<file path="src/rtl/cpu24_pkg.sv">
// Shared definitions for the 24-bit CPU run controller: widths, default run length, run states.
package cpu24_pkg;

    localparam int unsigned CPU24_WIDTH       = 24;
    localparam int unsigned CPU24_DEFAULT_RUN = 30;

    typedef enum logic [1:0] {
        IDLE = 2'd0,
        RUN  = 2'd1,
        STEP = 2'd2,
        DONE = 2'd3
    } run_state_e;

endpackage

</file>
<file path="src/rtl/cpu24_cycle_counter.sv">
// Executed-cycle counter with synchronous clear, increment enable and natural wrap.
// last_c flags that the next increment lands on the programmed limit.
module cpu24_cycle_counter
    import cpu24_pkg::*;
#(
    parameter int unsigned WIDTH = CPU24_WIDTH
) (
    input  logic             clk,
    input  logic             rst_n,
    input  logic             clr,
    input  logic             inc,
    input  logic [WIDTH-1:0] limit,
    output logic [WIDTH-1:0] count,
    output logic             last_c
);

    logic [WIDTH-1:0] count_inc_c;

    assign count_inc_c = count + WIDTH'(1);
    assign last_c      = (count_inc_c == limit);

    // Clear wins over increment so a restart always begins from zero.
    always_ff @(posedge clk or negedge rst_n) begin
        if (!rst_n) begin
            count <= '0;
        end else if (clr) begin
            count <= '0;
        end else if (inc) begin
            count <= count_inc_c;
        end
    end

endmodule

</file>
<file path="src/rtl/cpu24_run_ctrl.sv">
// Run controller for the 24-bit CPU: Start/Step/Halt command FSM driving a registered
// core enable, with a programmable cycle limit and optional free-running mode.
module cpu24_run_ctrl
    import cpu24_pkg::*;
#(
    parameter int unsigned WIDTH         = CPU24_WIDTH,
    parameter int unsigned DEFAULT_LIMIT = CPU24_DEFAULT_RUN
) (
    input  logic             clk,
    input  logic             rst_n,
    input  logic             start,
    input  logic             step,
    input  logic             halt,
    input  logic             free_run,
    input  logic [WIDTH-1:0] cycle_limit,
    output logic             cpu_enable,
    output logic [WIDTH-1:0] cycle_count,
    output logic             busy,
    output logic             done
);

    run_state_e       state_q;
    run_state_e       state_d;
    logic [WIDTH-1:0] limit_q;
    logic             free_q;
    logic             cnt_clr;
    logic             cnt_inc;
    logic             latch;
    logic             last_c;

    cpu24_cycle_counter #(
        .WIDTH (WIDTH)
    ) u_counter (
        .clk    (clk),
        .rst_n  (rst_n),
        .clr    (cnt_clr),
        .inc    (cnt_inc),
        .limit  (limit_q),
        .count  (cycle_count),
        .last_c (last_c)
    );

    // Next-state and counter control; Halt outranks Start, Start outranks Step.
    always_comb begin
        state_d = state_q;
        cnt_clr = 1'b0;
        cnt_inc = 1'b0;
        latch   = 1'b0;
        unique case (state_q)
            IDLE, DONE: begin
                if (halt) begin
                    state_d = IDLE;
                end else if (start) begin
                    state_d = RUN;
                    cnt_clr = 1'b1;
                    latch   = 1'b1;
                end else if (step && (state_q == IDLE)) begin
                    state_d = STEP;
                end
            end
            RUN: begin
                if (halt) begin
                    // The cycle ending at the halt edge was executed, so it is counted.
                    state_d = IDLE;
                    cnt_inc = 1'b1;
                end else if (start) begin
                    cnt_clr = 1'b1;
                    latch   = 1'b1;
                end else begin
                    cnt_inc = 1'b1;
                    if (!free_q && last_c) begin
                        state_d = DONE;
                    end
                end
            end
            STEP: begin
                state_d = IDLE;
                cnt_inc = 1'b1;
            end
            default: begin
                state_d = IDLE;
            end
        endcase
    end

    always_ff @(posedge clk or negedge rst_n) begin
        if (!rst_n) begin
            state_q <= IDLE;
        end else begin
            state_q <= state_d;
        end
    end

    // Run configuration is captured only on an accepted Start.
    always_ff @(posedge clk or negedge rst_n) begin
        if (!rst_n) begin
            limit_q <= WIDTH'(DEFAULT_LIMIT);
            free_q  <= 1'b0;
        end else if (latch) begin
            limit_q <= (cycle_limit == '0) ? WIDTH'(DEFAULT_LIMIT) : cycle_limit;
            free_q  <= free_run;
        end
    end

    // Status flops track the state register exactly, one flop per output.
    always_ff @(posedge clk or negedge rst_n) begin
        if (!rst_n) begin
            cpu_enable <= 1'b0;
            busy       <= 1'b0;
            done       <= 1'b0;
        end else begin
            cpu_enable <= (state_d == RUN) || (state_d == STEP);
            busy       <= (state_d == RUN) || (state_d == STEP);
            done       <= (state_d == DONE);
        end
    end

endmodule

</file>
<file path="config.mk">
export PLATFORM = ihp-sg13g2
export DESIGN_NAME = cpu24_run_ctrl
export DESIGN_NICKNAME = d
export VERILOG_FILES = /design/src/rtl/cpu24_pkg.sv /design/src/rtl/cpu24_cycle_counter.sv /design/src/rtl/cpu24_run_ctrl.sv
export SDC_FILE = /design/constraint.sdc
export NUM_CORES = 1
export LEC_CHECK = 0
export BUFFER_PORTS_ARGS = -buffer_cell sg13g2_buf_2
export CORE_ASPECT_RATIO = 0.6
export CORE_UTILIZATION = 58
export DETAILED_ROUTE_END_ITERATION = 16
export GPL_ROUTABILITY_DRIVEN = 0
export HOLD_SLACK_MARGIN = 0.12
export PLACE_DENSITY = 0.83
export SETUP_SLACK_MARGIN = 0.4
export SYNTH_ARGS = -nofsm -noshare
export SYNTH_HDL_FRONTEND = slang
export SYNTH_SLANG_ARGS = --single-unit
</file>
<file path="constraint.sdc">
create_clock -name clk -period 1.89 [get_ports clk]
set_clock_uncertainty 0.1 [all_clocks]
set_input_delay 0 -clock clk [delete_from_list [all_inputs] [get_ports clk]]
set_output_delay 0 -clock clk [all_outputs]
set_load 0.02 [all_outputs]
</file>
# --- Word level (Yosys, flattened, before mapping) ---
# Cells that the tools add are included.
totals:
  reg_bits: 53
op_classes:
  eq_ne: 7
  add_sub_neg: 1
  mux: 16
  reduce_logical: 9
ops:
  columns: ["op", "count"]
  rows:
  - ["24-bit two-way mux", 3]
  - ["24-bit by 1-bit adder with 24-bit output (second input constant)", 1]
  - ["24-bit == test", 1]
  - ["24-bit logical NOT", 1]
  - ["2-bit two-way mux", 6]
  - ["2-bit == test (second input constant)", 4]
  - ["2-bit one-hot mux with 3 select lines", 1]
  - ["1-bit two-way mux", 5]
  - ["2-bit by 1-bit == test with 1-bit output (second input constant)", 2]
  - ["3-bit OR reduction", 1]
  - ["1-bit logical AND", 2]
  - ["2-bit logical NOT", 1]
  - ["1-bit one-hot mux with 2 select lines", 1]
  - ["2-bit nonzero test", 1]
  - ["2-bit OR reduction", 1]
  - ["1-bit logical NOT", 1]
  - ["1-bit logical OR", 1]

# --- Depth between registers and ports, before layout ---
# Gate-level depths: netlist of the first run.
logic_depth:
  word_depth: 9
  mapped_depth: 10

# --- Hierarchy ---
# A second synthesis of the first run with hierarchy kept.
hier_totals:
  hier_cells: 326
  area_unflattened_um2: 5680.8
by_module_without_submodules:
  columns: ["module", "area_each_um2", "instances", "cells_each"]
  rows:
  - ["cpu24_cycle_counter", 3431.0, 1, 233]
  - ["cpu24_run_ctrl", 2249.9, 1, 93]

# --- Worst setup path after synthesis of the first run ---
# No wires, ideal clock.
synth_timing:
  path_type: "flip-flop to flip-flop"
  startpoint: "register u_counter.count[1]"
  endpoint: "register done"
  setup_slack_ns: 0.159
  setup_ns: 0.125
  period_less_slack_ns: 1.731
  path_buffers: 1
  t_required_ns: 1.665
  arrival_ns: 1.507
  path_stages_with_launch: 9
  cell_sequence: "dfrbpq_1 -> buf_16 -> nand4_1 -> nor4_2 -> a21o_1 -> nand3_1 -> nor4_2 -> nand4_1 -> a21oi_1"
synth_between:
  elab_chain_cells: 8
synth_lines:
  columns: ["element", "line", "source"]
  rows:
  - ["start, declared", "cpu24_cycle_counter.sv:13", "output logic [WIDTH-1:0] count,"]
  - ["start signal, assigned", "cpu24_cycle_counter.sv:29", "count <= count_inc_c;"]
  - ["24-bit by 1-bit adder with 24-bit output", "cpu24_cycle_counter.sv:19", "assign count_inc_c = count + WIDTH'(1);"]
  - ["24-bit == test", "cpu24_cycle_counter.sv:20", "assign last_c = (count_inc_c == limit);"]
  - ["1-bit logical AND", "cpu24_run_ctrl.sv:71", "if (!free_q && last_c) begin"]
  - ["2-bit two-way mux", "cpu24_run_ctrl.sv:71", null]
  - ["2-bit two-way mux", "cpu24_run_ctrl.sv:66", "end else if (start) begin"]
  - ["2-bit two-way mux", "cpu24_run_ctrl.sv:62", "if (halt) begin"]
  - ["2-bit one-hot mux with 3 select lines", "cpu24_run_ctrl.sv:49", "unique case (state_q)"]
  - ["2-bit == test", "cpu24_run_ctrl.sv:114", "done <= (state_d == DONE);"]
  - ["end signal, assigned", "cpu24_run_ctrl.sv:114", null]
  - ["end, declared", "cpu24_run_ctrl.sv:19", "output logic done"]
# No other way between the ends.
# A chain may end at the register's enable or synchronous reset.

# --- Final worst setup path of the first run ---
# Ends and elaborated chain as after synthesis.

==> metrics list, run 1 <==
* Wire length of the first global-routing pass: 22.0 mm
- DRC violations left: 0
- For this design the static power due to leakage is 200 nW.
- For this design the ratio of total power to cell area is 371 mW/mm².
- Layout Area Growth over Synthesis: 25.5%
- Aggregate negative setup slack: 0 ps
- Count of pins over their slew limit: 0
- The flow inserted 0 tap cells.
- The worst register-to-register path has a depth of 8.
- Core region area: 0.00987 mm²
- Grt total ovfl: 0
* Synth warn: 1
- The via count of the first global-routing pass came to 3320.
- In this run the tightest slew margin relative to its limit is 88.4%.
- Setup repair after global routing could not meet its margin everywhere.
* Pin count of the biggest net entering global routing: 9
- Type of origin of the critical path: flop
* Final Net Count: 547
* H-tree levels: 3
* Slew at the pin closest to its max-slew limit: 291 ps
* Type of element capturing the critical path: flop
- Before antenna repair, the detailed router went through 4 iterations.
- Full die area: 0.0189 mm²
- CTS saw 53 sinks.
- Critical Setup Path Class: reg -> reg
- The smallest clock period supported by the final layout is computed as 1590 ps.
- Max-fanout violation count: 0
- Clock-pin slew was measured on the worst setup and hold paths at 50 ps.
- Clock tree from TritonCTS: built
* Count of boundary I/O pins: 57
- Synth area leaders: dfrbpq_1 (43%), o21ai_1 (7.3%), mux2_1 (6.4%)
* Area occupied by multi-input gates: 0.00304 mm²
- Fillers: 418
- The floorplan step set the die height to 114 µm.
- Via count: 3317
- Path type of the worst min-delay path: in -> reg
- Finish-stage setup viols: 0
* Maximum clock insertion buffer count: 2
- In this run the remaining antenna-violating nets after routing total 0.
* Number of antenna diodes: 0
- Data on the critical path is required at its endpoint by 1910 ps.
- Total standard cell area after synthesis: 0.00597 mm²
- The floorplan step set the die width to 166 µm.
- Fraction of layout instances using a drive strength above 1: 21.1%
- After synthesis, the largest area contributor takes up 43.5% of total cell area.
* WHS Path Cells: 3
* Flip-flop and latch count after synthesis: 53
* Number of max-capacitance violations reported: 0
- Critical Path Max Stage Delay: 230 ps
* Clock Root Buffer: buf_4
- The slowest stage of the critical path is the and4_2 cell.
* Final Hold Violating Endpoints: 0
- Library cell occupying the most area in the post-synthesis netlist: dfrbpq_1
- Number of DRC violations after detailed-routing iteration 0: 214
- Number of vias per cell after detailed routing: 6.37
- Leading cell types in the layout, fill and taps excluded: buf_2 (65), buf_1 (61), o21ai_1 (48)
- At the worst endpoint, the arrival time is 1620 ps.
- Global Route Usage Sum: 10.5%
* Run status: complete, no violations
- Counting every instance in the synthesized netlist gives 369.
* Worst ir drop on vdd: 0.00300 V
- Post-Synthesis Mean Instance Area: 16.2 µm²
* Final WL: 14.4 mm
- The HPWL after detailed placement is 10.5 mm.
- Distinct cell type count of the synthesized netlist: 35
* Number of antenna violations at the first check in global routing: 0
* Number of core rows: 20
- Portion of the post-synthesis area used by sequential elements: 43.5%
* Post-route worst hold slack: 162 ps
* Clk Latency, worst-skew pair: 250 ps
* Inserted Clock Buffers: 9
* Post-synth net total: 399
* Initial core utilization: 60.5%
- After detailed routing, the average wire length per cell comes to 27.6 µm.
* Maximum fanout along the worst path: 7
* Cells traversed along the worst timing path: and4_2 -> buf_4 -> nand4_1 -> a21o_1 -> nand3_1 -> and4_2 -> nand4_1 -> a21oi_1
- Final clock period utilization by the worst path: 84.3%
- Maximum clock frequency: 628 MHz
- In this run the tool buffered the top-level ports with 56 buffer cells.
- Leading cell type in the layout, fill and taps excluded: buf_2
- Across the whole layout, storage elements account for 0.00262 mm².
## worst max-delay path, delay by kind of cell, from the launching register on
family / cells / cell delay, ps
buffers and inverters: 1 / 130
DFF: 1 / 210
AOI/OAI and AO/OA: 2 / 230
and+or+nand+nor: 5 / 800
## cells by family after synthesis
| kind of cell | Yosys count | synth area share, % |
|---|---|---|
| and+or+nand+nor | 156 | 25.1 |
| xor gates and xnor gates | 25 | 6.07 |
| muxes | 22 | 6.71 |
| buffers and inverters | 36 | 6.26 |
| AOI/OAI and AO/OA | 77 | 12.4 |
| DFF | 53 | 43.5 |
## flip-flops by register name, indices dropped and copies added (netlist names)
signal	flops
limit_q	24
u_counter.count	24
state_q	2
busy	1
done	1
free_q	1
## metrics by stage
step | setup slack, ps | power [W] | instances | utilization (%) | area, µm²
floorplan | 317 | 0.00214 | 369 | - | 6020
global placement | 252 | 0.00223 | 440 | 65.6 | 6480
detailed placement | 197 | 0.00225 | 440 | 65.6 | 6480
CTS | 311 | 0.00275 | 510 | 74.7 | 7370
global route | 219 | 0.00289 | 521 | 76.0 | 7500
finish | 298 | 0.00278 | 521 | 76.0 | 7500
## report_power, final
| group | switching (W) | internal, W |
|---|---|---|
| Combinational | 0.000311 | 0.000270 |
| Clock | 0.000255 | 0.000198 |
| Sequential | 0.0000765 | 0.00167 |
| Total | 0.000643 | 0.00214 |
## cell type report
cell class,count,area share (%)
inverter,14,1.02
timing repair buffer,159,21.2
clock inverter,3,0.218
clock buffer,12,2.03
multi-input combinational,280,40.6
sequential,53,35.0
## cells in the mapped netlist, drive strengths merged
cell / count
dfrbpq: 53
o21ai: 48
nand2: 37
buf: 22
mux2: 22
nand3: 20
nand4: 19
xnor2: 19
a21oi: 17
inv: 14
nand2b: 14
nor3: 14
nor2: 13
nor4: 11
a21o: 7
and2: 7
and4: 7
and3: 6
xor2: 6
nand3b: 4
a22oi: 3
a221oi: 2
nor2b: 2
or2: 1
or3: 1
## worst paths after layout
| path | start | to | slack (ps) |
|---|---|---|---|
| setup / recovery | u_counter.count[1] | done | 300 |
| setup reg to reg | u_counter.count[1] | done | 300 |
| max in group asynchronous | rst_n | u_counter.count[3] | 880 |
| hold / removal | cycle_limit[3] | limit_q[3] | 160 |
| min in group asynchronous | rst_n | u_counter.count[20] | 270 |
| hold reg to reg | limit_q[3] | limit_q[3] | 210 |
## layer usage
metal	wire length [µm]	global-route usage, %	vias to the layer above
Metal5	0	0	-
Metal4	926	0.588	0
Metal3	7130	18.3	154
Metal2	6340	24.0	1500
Metal1	-	-	1663
## timing repair
| item | CTS | global route |
|---|---|---|
| setup endpoints to repair | 9 | 27 |
| endpoints found under the hold margin | 41 | 0 |
| hold buffers | 31 | 0 |
| resized for setup | 9 | 11 |
| pin swaps | 12 | 12 |
| gates cloned | 0 | 0 |
| setup buffers | 24 | 11 |
Power figures use the tool's default switching activity.
==> inputs of run 2 (changes only) <==
- clock period: 1.89 -> 1.6 ns (I/O delays scaled with it)
==> metrics list, run 2 (synthesized netlist as in run 1, its figures left out) <==
* Switching portion of total power: 22.8% (-0.32 points)
* Number of core rows: 20 (unchanged)
- Post-layout worst setup margin: -40.5 ps (-338 ps)
- Required time at the endpoint of the critical path: 1620 ps (-290 ps)
- The storage element area came to 0.00262 mm² (unchanged).
* Max-Slew Margin vs Limit: 90.1% (+1.8 points)
- Fillers: 406 (-2.9%)
- DRC violations left: 0 (unchanged)
* RSZ-0062 raised after global routing: true
* Aggregate negative setup slack: -42.0 ps (-42.0 ps)
- The maximum VDD drop came to 0.00543 V (+81%).
- The worst setup path is captured at a flop.
- Grt total ovfl: 0 (unchanged)
- The number of sinks on the clock net was 53 (unchanged).
- The number of DRC markers after the initial detailed-route iteration came to 255 (+19%).
* Maximum clock insertion buffer count: 2 (unchanged)
- The largest registers in the layout are limit_q x24, u_counter.count x24, state_q x2.
- Global Route Usage Sum: 10.7% (+0.16 points)
- Power share of the sequential group: 62.2% (-0.6 points)
- The most critical setup path has its startpoint at u_counter.count[0].
- Antenna-violating nets left: 0 (unchanged)
- Maximum clock frequency: 610 MHz (-2.9%)
- The detailed placement HPWL is 10.6 mm (+1.2%).
- Count of boundary I/O pins: 57 (unchanged)
- Via count: 3454 (+4.1%)
- The maximum number of pins on one net before global-route repair came to 9 (unchanged).
* Routed Metal3 length: 7.06 mm (-0.94%)
- Number of max-capacitance violations reported: 0 (unchanged)
* Maximum fanout along the worst path: 7 (unchanged)
* Number of cells in the finished layout apart from fillers: 535 (+2.7%)
- The height of the die is 114 µm (unchanged).
- Violations in the final reports: hold timing, setup timing
- Layout Area Growth over Synthesis: 29.3%
* Area occupied by multi-input gates: 0.00308 mm² (+1.2%)
- Path type of the worst min-delay path: in -> reg
- The Metal2 wire length was 6.65 mm (+4.9%).
* Clk Latency, worst-skew pair: 250 ps (about the same)
- The internal power component came to 0.00256 W (+19%).
- Number of antenna diodes: 0 (unchanged)
* Min Tclk post-route: 1640 ps (+48.1 ps)
* H-tree levels: 3 (unchanged)
- Routed wl Metal4: 1.01 mm (+8.6%)
- Full die area: 0.0189 mm² (unchanged)
* Initial core utilization: 60.5% (unchanged)
- Router iterations before antenna repair: 4 (unchanged)
- Type of origin of the critical path: flop
- Clock Root Buffer: buf_4
- Run status: finished with violations
- Fraction of layout instances using a drive strength above 1: 25.4% (+4.3 points)
- The routed wirelength normalized by instance count is 27.6 µm (-0.26%).
* Max-fanout violation count: 0 (unchanged)
- The number of tap instances came to 0 (unchanged).
- The number of hold violations in the final report came to 3 (+3).
- The actual slew at the worst max-slew pin came to 247 ps (-44.0 ps).
* Final WL: 14.7 mm (+2.4%)
- FF-to-FF setup slack: -40 ps (-340 ps)
- Final Net Count: 560 (+2.4%)
- Inserted Clock Buffers: 9 (unchanged)
* Critical Setup Path Class: reg -> reg
- Number of input and output port buffers inserted: 56 (unchanged)
- The area of the core is 0.00987 mm² (unchanged).
* Vias in the first global route: 3328 (+0.24%)
- The die boundary width is 166 µm (unchanged).
- The part of the power in combinational logic is 21.4% (+0.5 points).
- TritonCTS built the clock tree.
- The final setup violation count is 2 (+2).
- The ratio of final minimum period to clock period came to 103% (+18 points).
- Sw Pwr: 0.000754 W (+17%)
* Power share of the clock group: 16.5% (+0.2 points)
- Hold Startpoint: halt
- Post-route worst hold slack: -52.1 ps (-214 ps)
- Power density of the placed cells: 428 mW/mm² (+15%)
* Cell total after placement: 461 (+4.8%)
* Number of vias per cell after detailed routing: 6.46 (+1.4%)
- The static leakage is 193 nW (-3.5%).
- Hold-fix buffer count after cts: 29 (-6.5%)
- Post-layout power: 0.00331 W (+19%)
- The total count of max-transition violations in the final report came to 0 (unchanged).
- Endpoint arrival time on the critical path: 1660 ps (+40 ps)
* Number of antenna violations at the first check in global routing: 0 (unchanged)
* Clock slew seen by the registers of the worst setup and hold paths: 50 ps (about the same)
- Leaving out fill and tap cells, the most frequent cell in the layout is buf_2.
- Wire length of the first global-routing pass: 22.5 mm (+2.1%)
* Leading cell types in the layout, fill and taps excluded: buf_2 (76), buf_1 (60), o21ai_1 (48)
* Reg-to-reg startpoint: u_counter.count[0]
[run 2: final cells by class]
type                            count  share of cell area (%)
Sequential cell                    53                    33.9
Inverter                           14                    1.01
Clock buffer                       13                    2.07
Multi-Input combinational cell    280                    39.8
Clock inverter                      3                   0.211
Timing Repair Buffer              172                    22.9
[run 2: worst paths after layout]
kind,depth (start not counted),end
setup / recovery,9,done
min in group asynchronous,2,u_counter.count[18]
setup reg to reg,9,done
hold / removal,2,state_q[0]
hold reg to reg,2,limit_q[3]
max in group asynchronous,4,u_counter.count[6]
[run 2: critical path: stages (launching register included)]
cell      delay, ps
dfrbpq_2        210
and4_2          230
buf_1           110
buf_2           110
and3_2          170
nor2b_1          50
a221oi_1         80
and4_2          210
nand4_1         150
a21oi_1          90
[run 2: layer usage]
layer	GRT usage [%]	vias to the layer above	share of wire, %
Metal1	-	1682	-
Metal2	25.1	1577	45
Metal3	18.1	190	48
Metal4	0.460	5	6.8
Metal5	0	-	0.17
[run 2: what timing repair did]
action	CTS	global route
endpoints found under the setup margin	45	51
setup buffers	15	15
gates resized for setup	26	19
endpoints found under the hold margin	44	4
pin swaps	17	21
[run 2: power by group through the flow]
stage | Sequential [W] | Clock (W) | Combinational, W
2_1_floorplan | 0.00210 | 0 | 0.000423
3_3_place_gp | 0.00207 | 0 | 0.000580
3_5_place_dp | 0.00208 | 0 | 0.000592
4_1_cts | 0.00205 | 0.000553 | 0.000670
5_1_grt | 0.00207 | 0.000604 | 0.000766
6_report | 0.00206 | 0.000545 | 0.000707
[run 2: metrics by stage]
stage | setup slack, ps | hold slack (ps) | util, % | area, µm²
3_5_place_dp | 13.5 | 50.9 | 67.5 | 6660
4_1_cts | 63.0 | 155 | 76.3 | 7530
3_3_place_gp | 56.2 | 53.6 | 67.5 | 6660
6_report | -40.5 | -52.1 | 78.3 | 7730
2_1_floorplan | 27.1 | -18.6 | - | 6020
5_1_grt | -132 | -80.3 | 78.3 | 7730
==> inputs of run 3 (changes only) <==
- PLACE_DENSITY: 0.83 -> 0.86
==> metrics list, run 3 (synthesized netlist as in run 1, its figures left out) <==
- Top Family by Delay on Critical Path: simple AND/OR/NAND/NOR gates
- Number of cells in the finished layout apart from fillers: 540 (+0.93%)
- The worst-case clock buffer depth came to 2 (unchanged).
- The count of placed standard cells including taps was 463 (+0.43%).
- Number of antenna diodes: 0 (unchanged)
- The pre-CTS worst setup slack was -12.4 ps (-25.9 ps).
* Worst ir drop on vdd: 0.00591 V (+8.9%)
- The checks that failed: setup timing.
- Fraction of layout instances using a drive strength above 1: 27.6% (+2.2 points)
* Maximum fanout along the worst path: 5 (-2)
- The post-detailed-route count of antenna-violating nets was 0 (unchanged).
- The tightest slew margin relative to the limit came to 87.8% (-2.4 points).
- The routed length on Metal3 is 7.16 mm (+1.3%).
- Maximum clock frequency: 598 MHz (-2.0%)
- The number of optimization iterations in the first detailed-route pass came to 4 (unchanged).
- The number of remaining DRC errors is 0 (unchanged).
- The routed length on Metal4 is 1.14 mm (+13%).
* Number of input and output port buffers inserted: 56 (unchanged)
- Aggregate negative setup slack: -124 ps (-81.8 ps)
- The worst setup path is captured at a flop.
* Final clock period utilization by the worst path: 105% (+2.1 points)
- The endpoint identified for the worst register-to-register timing path is done.
- The area of the die is 0.0189 mm² (unchanged).
* Power density of the placed cells: 426 mW/mm² (-0.50%)
* Cells traversed along the worst timing path: nand4_1 -> buf_2 -> nor3_2 -> nand4_1 -> nand4_1 -> and4_2 -> nand4_1 -> a21oi_1
- Cell type of the slowest stage on the worst timing path: dfrbpq_2
- The maximum number of pins on one net before global-route repair came to 9 (unchanged).
* Clk Latency, worst-skew pair: 250 ps (about the same)
- Clock tree from TritonCTS: built
- In the layout the commonest cells are buf_2 (82), buf_1 (58), o21ai_1 (48).
* Count of boundary I/O pins: 57 (unchanged)
* Fraction of the core area covered by cells at the end of the flow: 79.6% (+1.3 points)
* Critical Setup Path Class: reg -> reg
- Post-layout worst setup margin: -73.4 ps (-32.9 ps)
- Clock Root Buffer: buf_4
* Path length in cells of the critical path: 8 (-1)
* Buffering stage count on the worst path with inverters included: 1 (-1)
- Clock slew seen by the registers of the worst setup and hold paths: 60 ps (about the same)
* Initial core utilization: 60.5% (unchanged)
- The routed wirelength normalized by instance count came to 28.4 µm (+3.2%).
- In this run the worst setup path begins at u_counter.count[0].
- Largest registers: limit_q x24, u_counter.count x24, state_q x2
- The number of tap instances is 0 (unchanged).
- Floorplan die height: 114 µm (unchanged)
- Crit path capture: done
* Min Tclk post-route: 1670 ps (+32.9 ps)
- The number of hold violations in the final report came to 0 (-3).
- The number of max-capacitance violations reported is 0 (unchanged).
* Critical Path Max Stage Delay: 220 ps (about the same)
- The site row count came to 20 (unchanged).
- The worst hold path belongs to the class in -> reg.
- Final Net Count: 565 (+0.89%)
* Slew at the pin closest to its max-slew limit: 307 ps (+59.3 ps)
- Core region area: 0.00987 mm² (unchanged)
* Final WL: 15.4 mm (+4.2%)
* Type of origin of the critical path: flop
- RSZ-0062 raised after global routing: true
- Width of the die: 166 µm (unchanged)
- Wire length of the first global-routing pass: 23.0 mm (+2.4%)
- Reg-to-reg startpoint: u_counter.count[0]
* Via count: 3570 (+3.4%)
- The number of hold buffers added after cts is 29 (unchanged).
- Required time at the endpoint of the critical path: 1620 ps (about the same)
- The static leakage came to 197 nW (+1.7%).
- Compared with the post-synthesis result, the final layout area differs by 31.5%.
* Global Route Usage Sum: 10.9% (+0.27 points)
- Max-fanout violation count: 0 (unchanged)
* Leading cell type in the layout, fill and taps excluded: buf_2
- The final setup violation count is 3 (+1).
- Metal2 routed wirelength after detailed routing: 7.06 mm (+6.1%)
* Number of antenna violations at the first check in global routing: 0 (unchanged)
- The number of sinks on the clock net came to 53 (unchanged).
* H-tree levels: 3 (unchanged)
* Inserted Clock Buffers: 9 (unchanged)
- The number of DRC markers after the initial detailed-route iteration was 255 (unchanged).
- Number of vias per cell after detailed routing: 6.61 (+2.4%)
* Grt total ovfl: 0 (unchanged)
- Run status: finished with violations
- The count of cells along the worst register-to-register path was 8 (-1).
- The via count of the first global-routing pass was 3362 (+1.0%).
- The total count of max-transition violations in the final report was 0 (unchanged).
- FF-to-FF setup slack: -70 ps (-30 ps)
- Endpoint arrival time on the critical path: 1690 ps (+30 ps)
- Critical Path Most Common Cell: nand4_1
* Hpwl dp: 10.6 mm (about the same)
## run 3: cell count changes in the layout (fill, tap and decap cells not counted), sizes merged
cell         before  now
buf             157  161
dlygate4sd3      28   29
## run 3: layout make-up
class / count / area, µm²
Timing Repair Buffer: 177 / 1860
Inverter: 14 / 81.6
Sequential cell: 53 / 2620
Clock buffer: 13 / 160
Clock inverter: 3 / 16.3
Multi-Input combinational cell: 280 / 3120
Fill cell: 354 / 2020
## run 3: worst min path at each step
stage	slack, ps	start	to	cells past startpoint
after floorplan	-20	cycle_limit[2]	limit_q[2]	1
after global placement	60	cycle_limit[4]	limit_q[4]	2
after detailed placement	60	cycle_limit[3]	limit_q[3]	2
after CTS	120	halt	limit_q[5]	5
after global routing	90	halt	limit_q[5]	5
final	90	halt	limit_q[5]	5
## run 3: report_power, final
part | switching [W] | internal [W] | total, W
clock network | 0.000306 | 0.000241 | 0.000547
registers | 0.0000919 | 0.00197 | 0.00207
logic | 0.000383 | 0.000350 | 0.000733
## run 3: routing by layer
metal / vias to the layer above / share of wire [%] / global-route usage (%)
Metal4: 2 / 7.4 / 0.435
Metal5: - / 0.059 / 0
Metal2: 1633 / 46 / 26.3
Metal3: 234 / 47 / 18.2
Metal1: 1701 / - / -
## run 3: through the flow
step	power, W	hold slack (ps)	cell area [µm²]
finish	0.00335	90.4	7850
global route	0.00347	85.8	7850
CTS	0.00328	120	7560
detailed placement	0.00267	56.6	6660
global placement	0.00265	55.3	6660
floorplan	0.00252	-18.6	6020
## run 3: worst reg2reg max path, delay by kind of cell, from the launching register on
family                 cells  stage delay [ps]
AND/OR/NAND/NOR            6              970
flip-flops                 1              220
buffers and inverters      1              160
AO/OA/AOI/OAI              1              100
## run 3: what timing repair did
action                     4_1_cts  5_1_grt
hold endpoints to repair        36        3
setup endpoints to repair       39       45
pin swaps                       13       26
setup buffers                   16       16
gates resized for setup         34       36
